===== config.mk =====
export PLATFORM = asap7
export DESIGN_NAME = program_loader
export DESIGN_NICKNAME = d
export VERILOG_FILES = /design/src/rtl/program_loader.sv
export SDC_FILE = /design/constraint.sdc
export NUM_CORES = 1
export LEC_CHECK = 0
export BUFFER_PORTS_ARGS = -buffer_cell BUFx3_ASAP7_75t_R
export CORE_AREA = 1 1 13.1 13.3
export CORNER = BC
export CTS_CLUSTER_SIZE = 16
export DETAILED_ROUTE_END_ITERATION = 10
export DIE_AREA = 0 0 14.1 14.3
export GPL_TIMING_DRIVEN = 0
export HOLD_SLACK_MARGIN = 15.0
export PLACE_DENSITY = 0.61
export SYNTH_ARGS = -nofsm -noshare
export SYNTH_HDL_FRONTEND = slang
export SYNTH_SLANG_ARGS = --single-unit

===== constraint.sdc =====
# times in ps, capacitances in fF
create_clock -name clk -period 590 [get_ports clk]
set_input_delay 118 -clock clk [delete_from_list [all_inputs] [get_ports clk]]
set_output_delay 118 -clock clk [all_outputs]
set_load 2 [all_outputs]

===== src/rtl/program_loader.sv =====
// rtl/program_loader.sv - loads a length/data/checksum byte frame into RAM via the MAR while the CPU is held
// The CPU is released through a cpu_rst pulse only after the checksum matches.
module program_loader #(
  parameter int ADDR_WIDTH     = 4,
  parameter int DATA_WIDTH     = 8,
  parameter int RESET_PULSE    = 4,
  parameter int TIMEOUT_CYCLES = 1000000
) (
  input  logic                  clk,
  input  logic                  rst,
  input  logic                  start,
  input  logic                  in_valid,
  output logic                  in_ready,
  input  logic [DATA_WIDTH-1:0] in_data,
  output logic                  cpu_halt,
  output logic                  cpu_rst,
  output logic                  mar_load,
  output logic [ADDR_WIDTH-1:0] mar_addr,
  output logic                  ram_write,
  output logic [DATA_WIDTH-1:0] ram_data,
  output logic                  busy,
  output logic                  done,
  output logic                  error,
  output logic [1:0]            error_code
);
  localparam int CW      = ADDR_WIDTH + 1;
  localparam int TW      = $clog2(TIMEOUT_CYCLES + 1);
  localparam int PW      = $clog2(RESET_PULSE + 1);
  localparam int MAX_LEN = 1 << ADDR_WIDTH;

  typedef enum logic [2:0] {
    S_IDLE, S_LEN, S_DATA, S_ADDR, S_WRITE, S_CHECK, S_RELEASE, S_ERROR
  } state_t;

  state_t                state, state_n;
  logic [CW-1:0]         count;
  logic [ADDR_WIDTH-1:0] addr;
  logic [DATA_WIDTH-1:0] sum;
  logic [TW-1:0]         timer;
  logic [PW-1:0]         pulse;
  logic                  accept, timed_out, len_bad, done_n;
  logic [1:0]            code_n;

  always_comb begin
    accept    = in_valid && in_ready;
    len_bad   = (in_data == '0) || (int'(in_data) > MAX_LEN);
    // An accept on the limit cycle takes priority over the timeout.
    timed_out = !accept && (timer == TW'(TIMEOUT_CYCLES - 1));
    state_n   = state;
    code_n    = error_code;
    done_n    = done;
    case (state)
      S_IDLE, S_ERROR: begin
        if (start) begin
          state_n = S_LEN;
          code_n  = 2'b00;
          done_n  = 1'b0;
        end
      end
      S_LEN: begin
        if (accept) begin
          if (len_bad) begin
            state_n = S_ERROR;
            code_n  = 2'b01;
          end else begin
            state_n = S_DATA;
          end
        end else if (timed_out) begin
          state_n = S_ERROR;
          code_n  = 2'b11;
        end
      end
      S_DATA: begin
        if (accept) begin
          state_n = S_ADDR;
        end else if (timed_out) begin
          state_n = S_ERROR;
          code_n  = 2'b11;
        end
      end
      S_ADDR:  state_n = S_WRITE;
      S_WRITE: state_n = (count == CW'(1)) ? S_CHECK : S_DATA;
      S_CHECK: begin
        if (accept) begin
          if (in_data == sum) begin
            state_n = S_RELEASE;
          end else begin
            state_n = S_ERROR;
            code_n  = 2'b10;
          end
        end else if (timed_out) begin
          state_n = S_ERROR;
          code_n  = 2'b11;
        end
      end
      S_RELEASE: begin
        if (pulse == PW'(RESET_PULSE - 1)) begin
          state_n = S_IDLE;
          done_n  = 1'b1;
        end
      end
      default: state_n = S_IDLE;
    endcase
  end

  always_ff @(posedge clk or posedge rst) begin
    if (rst) begin
      state      <= S_IDLE;
      count      <= '0;
      addr       <= '0;
      sum        <= '0;
      timer      <= '0;
      pulse      <= '0;
      in_ready   <= 1'b0;
      cpu_halt   <= 1'b0;
      cpu_rst    <= 1'b0;
      mar_load   <= 1'b0;
      mar_addr   <= '0;
      ram_write  <= 1'b0;
      ram_data   <= '0;
      busy       <= 1'b0;
      done       <= 1'b0;
      error      <= 1'b0;
      error_code <= 2'b00;
    end else begin
      state      <= state_n;
      done       <= done_n;
      error_code <= code_n;
      in_ready   <= (state_n == S_LEN) || (state_n == S_DATA) || (state_n == S_CHECK);
      mar_load   <= (state_n == S_ADDR);
      ram_write  <= (state_n == S_WRITE);
      cpu_rst    <= (state_n == S_RELEASE);
      cpu_halt   <= (state_n != S_IDLE);
      busy       <= (state_n != S_IDLE) && (state_n != S_ERROR);
      error      <= (state_n == S_ERROR);

      if (state == S_IDLE || state == S_ERROR) begin
        timer <= '0;
      end else if (state == S_LEN || state == S_DATA || state == S_CHECK) begin
        timer <= accept ? '0 : timer + TW'(1);
      end

      pulse <= (state == S_RELEASE) ? pulse + PW'(1) : '0;

      if ((state == S_IDLE || state == S_ERROR) && start) begin
        addr <= '0;
        sum  <= '0;
      end
      if (state == S_LEN && accept) begin
        count <= CW'(in_data);
      end
      if (state == S_DATA && accept) begin
        ram_data <= in_data;
        sum      <= sum + in_data;
      end
      if (state_n == S_ADDR) begin
        mar_addr <= addr;
      end
      // Final increment may wrap to zero; nothing reads addr afterwards.
      if (state == S_WRITE) begin
        addr  <= addr + ADDR_WIDTH'(1);
        count <= count - CW'(1);
      end
    end
  end
endmodule


==> results of run 1 <==
sequential cells by signal, summed over array words and instances, names as in the netlist, 2 cells and up:
signal,cells
addr,4
count,5
error_code,2
mar_addr,4
pulse,3
ram_data,8
state,3
sum,8
timer,20
layer usage:
layer / GRT usage [%] / vias up / part of all wire [%]
M7: 0 / - / 0
M3: 13.1 / 174 / 51
M6: 0 / 0 / 0
M4: 2.84 / 22 / 7.9
M1: - / 1443 / -
M2: 15.1 / 2134 / 40
M5: 1.42 / 0 / 1.6
logic make-up (layout without fill, tap and decap cells):
| kind of cell | Yosys count | in the layout | share of synthesized area (%) |
|---|---|---|---|
| xor+xnor | 23 | 23 | 6.68 |
| compound gates | 88 | 88 | 18.2 |
| fa+ha+maj | 7 | 7 | 2.31 |
| simple gates | 129 | 129 | 21.4 |
| flops | 65 | 65 | 44.4 |
| buf+inv | 71 | 120 | 6.89 |
| other cells | 1 | 65 | 0.0789 |
worst max path at each step:
stage,start,endpoint,slack (ps),depth (start not counted)
after global placement,in_data[0],sum[7]$_DFFE_PP0P_,231,12
after detailed placement,in_data[0],sum[7]$_DFFE_PP0P_,229,12
after CTS,in_data[0],sum[7]$_DFFE_PP0P_,277,12
after floorplan,in_data[0],sum[7]$_DFFE_PP0P_,260,11
final,in_data[0],sum[7]$_DFFE_PP0P_,277,12
after global routing,in_data[0],sum[7]$_DFFE_PP0P_,272,12
area by class of cell:
cell class	instances	area, um2	area share, %
multi-input combinational	247	26.9	40.9
buffer	19	1.50	2.28
clock buffer	15	1.78	2.70
inverter	52	2.33	3.54
tie	65	2.84	4.32
tap	90	2.62	3.98
timing repair buffer	33	3.12	4.74
sequential	65	24.6	37.4
clock inverter	1	0.0729	0.111
critical path, delay by kind of cell:
family          cells  cell delay, ps
compound gates      2              29
simple gates        1              13
buf+inv             2              27
fa+ha+maj           6             131
xor+xnor            1              26
stage by stage:
stage               setup slack [ps]  hold WS [ps]  utilization (%)
floorplan                        260          37.5                -
global placement                 231          39.3             43.5
detailed placement               229          39.6             43.7
CTS                              277          39.8             45.0
global route                     272          40.9             45.0
finish                           277          39.6             45.0
power by group through the flow:
stage                     Clock, mW  Sequential, mW  Combinational [mW]
final                         0.131           0.242               0.394
after global routing          0.139           0.245               0.414
after CTS                     0.134           0.243               0.397
after detailed placement          0           0.246               0.395
after global placement            0           0.246               0.391
after floorplan                   0           0.242               0.324
synth_stat cells, drive strengths merged, types with 11 or more instances:
cell type	instances	area, um2
DFFASRHQN	65	24.6
INV	52	2.32
OR3	27	2.36
AND2	22	1.92
OA21	22	2.25
OAI21	22	2.57
NAND2	20	1.81
BUF	19	1.50
XOR2	19	3.05
AND3	16	1.40
AO21	15	1.31
NOR2	11	0.962
OR4	11	1.12
==> impl_summary.log, run 1 <==
[metrics] cell occurring most often along the worst timing path: FAx1_ASAP7_75t_R
[metrics] dominant register cell in the synthesized netlist: DFFASRHQNx1_ASAP7_75t_R
[metrics] clock network fraction of design power: 17.1%
[metrics] synthesis-to-layout area growth: 18.8%
[metrics] die outline area: 202 um2
[metrics] first-pass GRT wire length: 1720 um
[metrics] final antenna-violating net count: 0
[metrics] total M4 wirelength after detailed routing: 83 um
[metrics] grt ovf: 0
[metrics] kind of path behind the tightest hold check: reg -> reg
[metrics] clock tree from TritonCTS: done
[metrics] non-filler instance count after layout: 587
[metrics] Power Total: 768 uW
[metrics] DP Cell Count: 571
[metrics] delay of the slowest cell on the worst path: 27 ps
[metrics] setup-violating endpoint count in the final report: 0
[metrics] clock latency at the later pin of the worst-skew pair: 47 ps
[metrics] Global Route Usage Sum: 6.63%
[metrics] ANT cells: 0
[metrics] depth of the worst hold-timing path: 1
[metrics] number of buffers inserted by post-CTS setup repair: 0
[metrics] Fmax: 3200 MHz
[metrics] hold violation count in the final report: 0
[metrics] critical path cell sequence: BUFx3 -> NAND2x1 -> FAx1 -> MAJx2 -> MAJx2 -> FAx1 -> INVx1 -> FAx1 -> FAx1 -> XNOR2x2 -> AO21x1 -> OA21x2
[metrics] Static Leak: 32.5 nW
[metrics] net load switching power: 300 uW
[metrics] post-synthesis register bit count: 65
[metrics] cell area reported after detailed placement: 64.0 um2
[metrics] number of cell instances on the worst register-to-register path: 12
[metrics] fraction of power consumed by combinational cells: 51.4%
[metrics] net count reported at finish: 509
[metrics] number of clock buffers inserted by TritonCTS: 9
[metrics] Netlist cell types: 40
[metrics] initial standard-cell utilization of the core: 37.9%
[metrics] vias: 3773
[metrics] wirelength, routed: 1050 um
[metrics] cell at the slowest stage of the critical path: MAJx2_ASAP7_75t_R
[metrics] via count of the first global-routing pass: 3585
[metrics] Hold EP: done$_DFFE_PP0P_
[metrics] type of destination of the critical path: flop
[metrics] width of the chip: 14.1 um
[metrics] type of the setup path with the least slack: in -> reg
[metrics] worst min-delay path startpoint: done$_DFFE_PP0P_
[metrics] run status: completed
[metrics] CTS Sinks: 65
[metrics] setup repair after global routing missed its margin: false
[metrics] M2 Wirelength: 414 um
[metrics] Reg power frac: 31.5%
[metrics] routed via count divided by cell count: 6.43
[metrics] final critical delay including setup and external delays: 313 ps
[metrics] core outline area: 146 um2
[metrics] design internal power: 468 uW
[metrics] startpoint of the worst register-to-register path: sum[0]$_DFFE_PP0P_
[metrics] Pwr Density: 11700 nW/um2
[metrics] total M3 wirelength after detailed routing: 533 um
[metrics] number of buffers added on ports: 32
[metrics] most frequent cells in the layout: DFFASRHQNx1_ASAP7_75t_R (65), TIEHIx1_ASAP7_75t_R (65), INVx1_ASAP7_75t_R (48)
[metrics] cell count after synthesis: 384
[metrics] kind of launch point of the worst setup path: input port
[metrics] worst IR drop on VDD: 2.52 mV
[metrics] cells resized by post-CTS repair: 0
[metrics] max_slew headroom: 72.4%
[metrics] flop2flop setup slack: 304 ps
[metrics] fraction of power spent switching nets: 39.0%
[metrics] Avg WL per Cell: 1.79 um
[metrics] Boundary Pins: 34
[metrics] summed area of non-filler cells in the final layout: 65.9 um2
[metrics] maximum fanout encountered on the critical timing path: 6
[metrics] data arrival time of the critical path: 346 ps
[metrics] maximum number of pins on one net before global-route repair: 43
[metrics] first-pass iteration count of the detailed router: 4
[metrics] area of the mapped netlist: 55.4 um2
[metrics] master cell of the clock root buffer: BUFx4_ASAP7_75t_R
[metrics] die height: 14.3 um
[metrics] Sum Neg Setup Slack: 0 ps
[metrics] proportion of register bits with asynchronous set or reset after synthesis: 100%
[metrics] critical path data required time: 623 ps
[metrics] cell row count: 45
[metrics] final HPWL from detailed placement: 778 um
[metrics] Avg Cell Area, Syn: 0.144 um2
[metrics] number of buffers added to fix hold violations after cts: 0
[metrics] slew at the pin closest to its max-slew limit: 88.3 ps
[metrics] DRT iter0 DRCs: 110
[metrics] number of H-tree levels: 3
[metrics] DRC violations left: 0
[metrics] routability congestion estimate: 0.553
[metrics] FF-to-FF End: sum[7]$_DFFE_PP0P_
[metrics] final-layout fill cell count: 729
[metrics] Max Slew Vio Count: 0
[metrics] number of max-cap violations: 0
[metrics] Seq/Total Area, Yosys: 44.4%
[metrics] number of warnings issued by yosys: 1
[metrics] skew final: 3.33 ps
[metrics] post-route clock period utilization: 53.0%
[metrics] share of layout cells above drive strength 1: 32.2%
[metrics] worst-case clock buffer depth: 2
[metrics] clock-pin transition on the worst setup and hold timing paths: 16 ps
Note: power is estimated with default switching activity, not from simulation.
==> run 2: changes to the inputs <==
==> config.mk (replaced) <==
export PLATFORM = asap7
export DESIGN_NAME = program_loader
export DESIGN_NICKNAME = d
export VERILOG_FILES = /design/src/rtl/program_loader.sv
export SDC_FILE = /design/constraint.sdc
export NUM_CORES = 1
export LEC_CHECK = 0
export ABC_AREA = 1
export BUFFER_PORTS_ARGS = -buffer_cell BUFx3_ASAP7_75t_R
export CORE_AREA = 1 1 13.3 13.5
export CORNER = BC
export CTS_CLUSTER_SIZE = 16
export DETAILED_ROUTE_END_ITERATION = 10
export DIE_AREA = 0 0 14.3 14.5
export GPL_TIMING_DRIVEN = 0
export HOLD_SLACK_MARGIN = 15.0
export PLACE_DENSITY = 0.63
export SYNTH_ARGS = -nofsm -noshare
export SYNTH_HDL_FRONTEND = slang
export SYNTH_SLANG_ARGS = --single-unit
==> constraint.sdc (replaced) <==
# times in ps, capacitances in fF
create_clock -name clk -period 270 [get_ports clk]
set_input_delay 54 -clock clk [delete_from_list [all_inputs] [get_ports clk]]
set_output_delay 54 -clock clk [all_outputs]
set_load 2 [all_outputs]
==> impl_summary.log, run 2 <==
[metrics] type of destination of the critical path: flop
[metrics] Sum Neg Setup Slack: 0 ps (unchanged)
[metrics] kind of launch point of the worst setup path: flop
[metrics] number of warnings issued by yosys: 1 (unchanged)
[metrics] grt ovf: 0 (unchanged)
[metrics] Placement Setup Slack: -6.78 ps (-236 ps)
[metrics] routed via count divided by cell count: 5.95 (-7.4%)
[metrics] kind of path behind the tightest hold check: in -> async
[metrics] master cell of the clock root buffer: BUFx4_ASAP7_75t_R
[metrics] number of buffers added on ports: 33 (+3.1%)
[metrics] DRT iter0 DRCs: 46 (-58%)
[metrics] critical path data required time: 302 ps (-321 ps)
[metrics] Static Leak: 33.2 nW (+1.9%)
[metrics] core outline area: 152 um2 (+4.1%)
[metrics] setup-violating endpoint count in the final report: 0 (unchanged)
[metrics] most frequent cells in the layout: INVx1_ASAP7_75t_R (82), DFFASRHQNx1_ASAP7_75t_R (65), TIEHIx1_ASAP7_75t_R (65)
[metrics] share of layout cells above drive strength 1: 21.7% (-10 points)
[metrics] routability congestion estimate: 0.532 (-3.8%)
[metrics] width of the chip: 14.3 um (+1.4%)
[metrics] cell row count: 46 (+2.2%)
[metrics] run status: completed
[metrics] data arrival time of the critical path: 290 ps (-56 ps)
[metrics] maximum number of pins on one net before global-route repair: 40 (-7.0%)
[metrics] die height: 14.5 um (+1.4%)
[metrics] final antenna-violating net count: 0 (unchanged)
[metrics] clock tree from TritonCTS: done
[metrics] synthesis-to-layout area growth: 18.2%
[metrics] type of the setup path with the least slack: reg -> reg
[metrics] number of max-cap violations: 0 (unchanged)
[metrics] Max Slew Vio Count: 0 (unchanged)
[metrics] CTS Sinks: 65 (unchanged)
[metrics] post-route clock period utilization: 95.4%
[metrics] worst IR drop on VDD: 4.40 mV (+75%)
[metrics] post-synth top area share: 42.6% (-1.8 points)
[metrics] most common cell in the synthesized netlist: INVx1_ASAP7_75t_R
[metrics] cell count after synthesis: 438 (+14%)
[metrics] total M4 wirelength after detailed routing: 62 um (-25%)
[metrics] maximum fanout encountered on the critical timing path: 2 (-4)
[metrics] area of the mapped netlist: 57.8 um2 (+4.3%)
[metrics] largest reg by FF count: timer
[metrics] first-pass GRT wire length: 1700 um (-1.0%)
[metrics] most common cell after layout, fill and taps aside: INVx1_ASAP7_75t_R
[metrics] DRC violations left: 0 (unchanged)
[metrics] ANT cells: 0 (unchanged)
[metrics] proportion of register bits with asynchronous set or reset after synthesis: 100% (unchanged)
[metrics] via count of the first global-routing pass: 3733 (+4.1%)
[metrics] initial standard-cell utilization of the core: 38.0% (+0.074 points)
[metrics] clock-pin transition on the worst setup and hold timing paths: 17 ps (about the same)
[metrics] setup repair after global routing missed its margin: false
[metrics] Pwr Density: 26200 nW/um2 (+120%)
[metrics] cells resized by post-CTS repair: 0 (unchanged)
[metrics] hold violation count in the final report: 0 (unchanged)
[metrics] Power Total: 1.79 mW (+130%)
[metrics] first-pass iteration count of the detailed router: 3 (-1)
[metrics] dominant register cell in the synthesized netlist: DFFASRHQNx1_ASAP7_75t_R
[metrics] skew final: 3.50 ps (+0.167 ps)
[metrics] slew at the pin closest to its max-slew limit: 99.1 ps (+10.8 ps)
[metrics] minimum hold slack: 22.0 ps (-17.6 ps)
[metrics] leading cell types by count after synthesis: INVx1_ASAP7_75t_R (83), DFFASRHQNx1_ASAP7_75t_R (65), NAND2x1_ASAP7_75t_R (47), NOR2x1_ASAP7_75t_R (47), AND3x1_ASAP7_75t_R (34)
[metrics] final HPWL from detailed placement: 787 um (+1.1%)
[metrics] Netlist cell types: 41 (+2.5%)
[metrics] Boundary Pins: 34 (unchanged)
[metrics] Avg WL per Cell: 1.57 um (-12%)
[metrics] library cell with the largest summed area after synthesis: DFFASRHQNx1_ASAP7_75t_R
[metrics] wirelength, routed: 1010 um (-3.5%)
[metrics] flip-flop count of the largest register, all copies and words added: 20 (unchanged)
[metrics] Avg Cell Area, Syn: 0.132 um2 (-8.6%)
[metrics] worst-case setup margin in the final layout: 12.3 ps (-265 ps)
[metrics] clock latency at the later pin of the worst-skew pair: 47 ps (about the same)
[metrics] worst-case clock buffer depth: 2 (unchanged)
[metrics] M2 Wirelength: 413 um (-0.24%)
[metrics] total M3 wirelength after detailed routing: 511 um (-4.1%)
[metrics] Regs by FF count: timer: 20 flops, ram_data: 8 flops, sum: 8 flops
[metrics] die outline area: 207 um2 (+2.8%)
[metrics] post-synthesis register bit count: 65 (unchanged)
[metrics] vias: 3837 (+1.7%)
[metrics] Fmax: 3880 MHz
[metrics] Global Route Usage Sum: 6.35% (-0.28 points)
[metrics] number of H-tree levels: 3 (unchanged)
[metrics] max_slew headroom: 69.0% (-3.4 points)
[metrics] number of clock buffers inserted by TritonCTS: 9 (unchanged)
[metrics] net count reported at finish: 565 (+11%)
[metrics] DP Cell Count: 628 (+10%)
[metrics] Seq/Total Area, Yosys: 42.6% (-1.8 points)
[metrics] number of buffers added to fix hold violations after cts: 0 (unchanged)
[metrics] final critical delay including setup and external delays: 258 ps
[metrics] non-filler instance count after layout: 645 (+9.9%)
[metrics] top cells by area, synth: DFFASRHQNx1_ASAP7_75t_R (43%), NAND2x1_ASAP7_75t_R (7.1%), NOR2x1_ASAP7_75t_R (7.1%)
run 2: metrics by stage:
stage	utilization, %	area (um2)
global route	44.9	68.3
global placement	43.5	66.2
detailed placement	43.7	66.5
CTS	44.8	68.2
finish	44.9	68.3
floorplan	-	60.6
run 2: critical path: stages (launching register included):
cell and delay, ps:
DFFASRHQNx1_ASAP7_75t_R 45, INVx1_ASAP7_75t_R 11, NAND2x1_ASAP7_75t_R 13, FAx1_ASAP7_75t_R 18, AO21x1_ASAP7_75t_R 19, AO22x1_ASAP7_75t_R 21
FAx1_ASAP7_75t_R 17, INVx1_ASAP7_75t_R 13, FAx1_ASAP7_75t_R 24, FAx1_ASAP7_75t_R 19, XNOR2x2_ASAP7_75t_R 24, AO32x1_ASAP7_75t_R 18
run 2: routing by layer:
layer | share of wire (%) | GRT usage (%) | vias to the layer above
M1 | - | - | 1529
M2 | 41 | 14.3 | 2131
M3 | 51 | 12.7 | 151
M4 | 6.1 | 1.75 | 26
M5 | 2.4 | 2.21 | 0
M6 | 0 | 0 | 0
M7 | 0 | 0 | -
run 2: final timing paths:
kind                                       start                     to  slack (ps)  cells past startpoint
max in group asynchronous                    rst     pulse[2]$_DFF_PP0_         186                      3
min                                          rst  timer[14]$_DFFE_PP0P_          22                      2
min in group clk                      in_data[1]   count[1]$_DFFE_PP0P_          28                      2
max reg2reg                   sum[0]$_DFFE_PP0P_     sum[7]$_DFFE_PP0P_          12                     11
min reg2reg                timer[15]$_DFFE_PP0P_  timer[15]$_DFFE_PP0P_          39                      1
max                           sum[0]$_DFFE_PP0P_     sum[7]$_DFFE_PP0P_          12                     11
run 2: final cells by class:
cell class,count,area [um2]
buffer,9,0.802
tie,65,2.84
sequential,65,24.6
inverter,95,4.45
tap,92,2.68
clock buffer,12,1.40
multi-input combinational,268,27.9
timing repair buffer,35,3.30
fill,808,83.9
clock inverter,4,0.306
run 2: cells by family after synthesis:
kind of cell               Yosys count  synth area share, %
buffers and inverters              104                 9.05
and+or+nand+nor                    170                 28.3
AOI/OAI and AO/OA                   82                 15.2
DFF                                 65                 42.6
other                                1               0.0757
xor gates and xnor gates            11                 3.05
adders and majority gates            5                 1.77
run 2: power by group:
group / leakage (nW) / internal (mW) / switching (mW)
Sequential: 6.85 / 0.434 / 0.0867
Combinational: 25.0 / 0.427 / 0.571
Clock: 1.32 / 0.133 / 0.136
Total: 33.2 / 0.994 / 0.793
run 2: what timing repair did:
action | in CTS | in global routing
endpoints found under the hold margin | 0 | 0
setup buffers | 0 | 1
endpoints found under the setup margin | 0 | 1
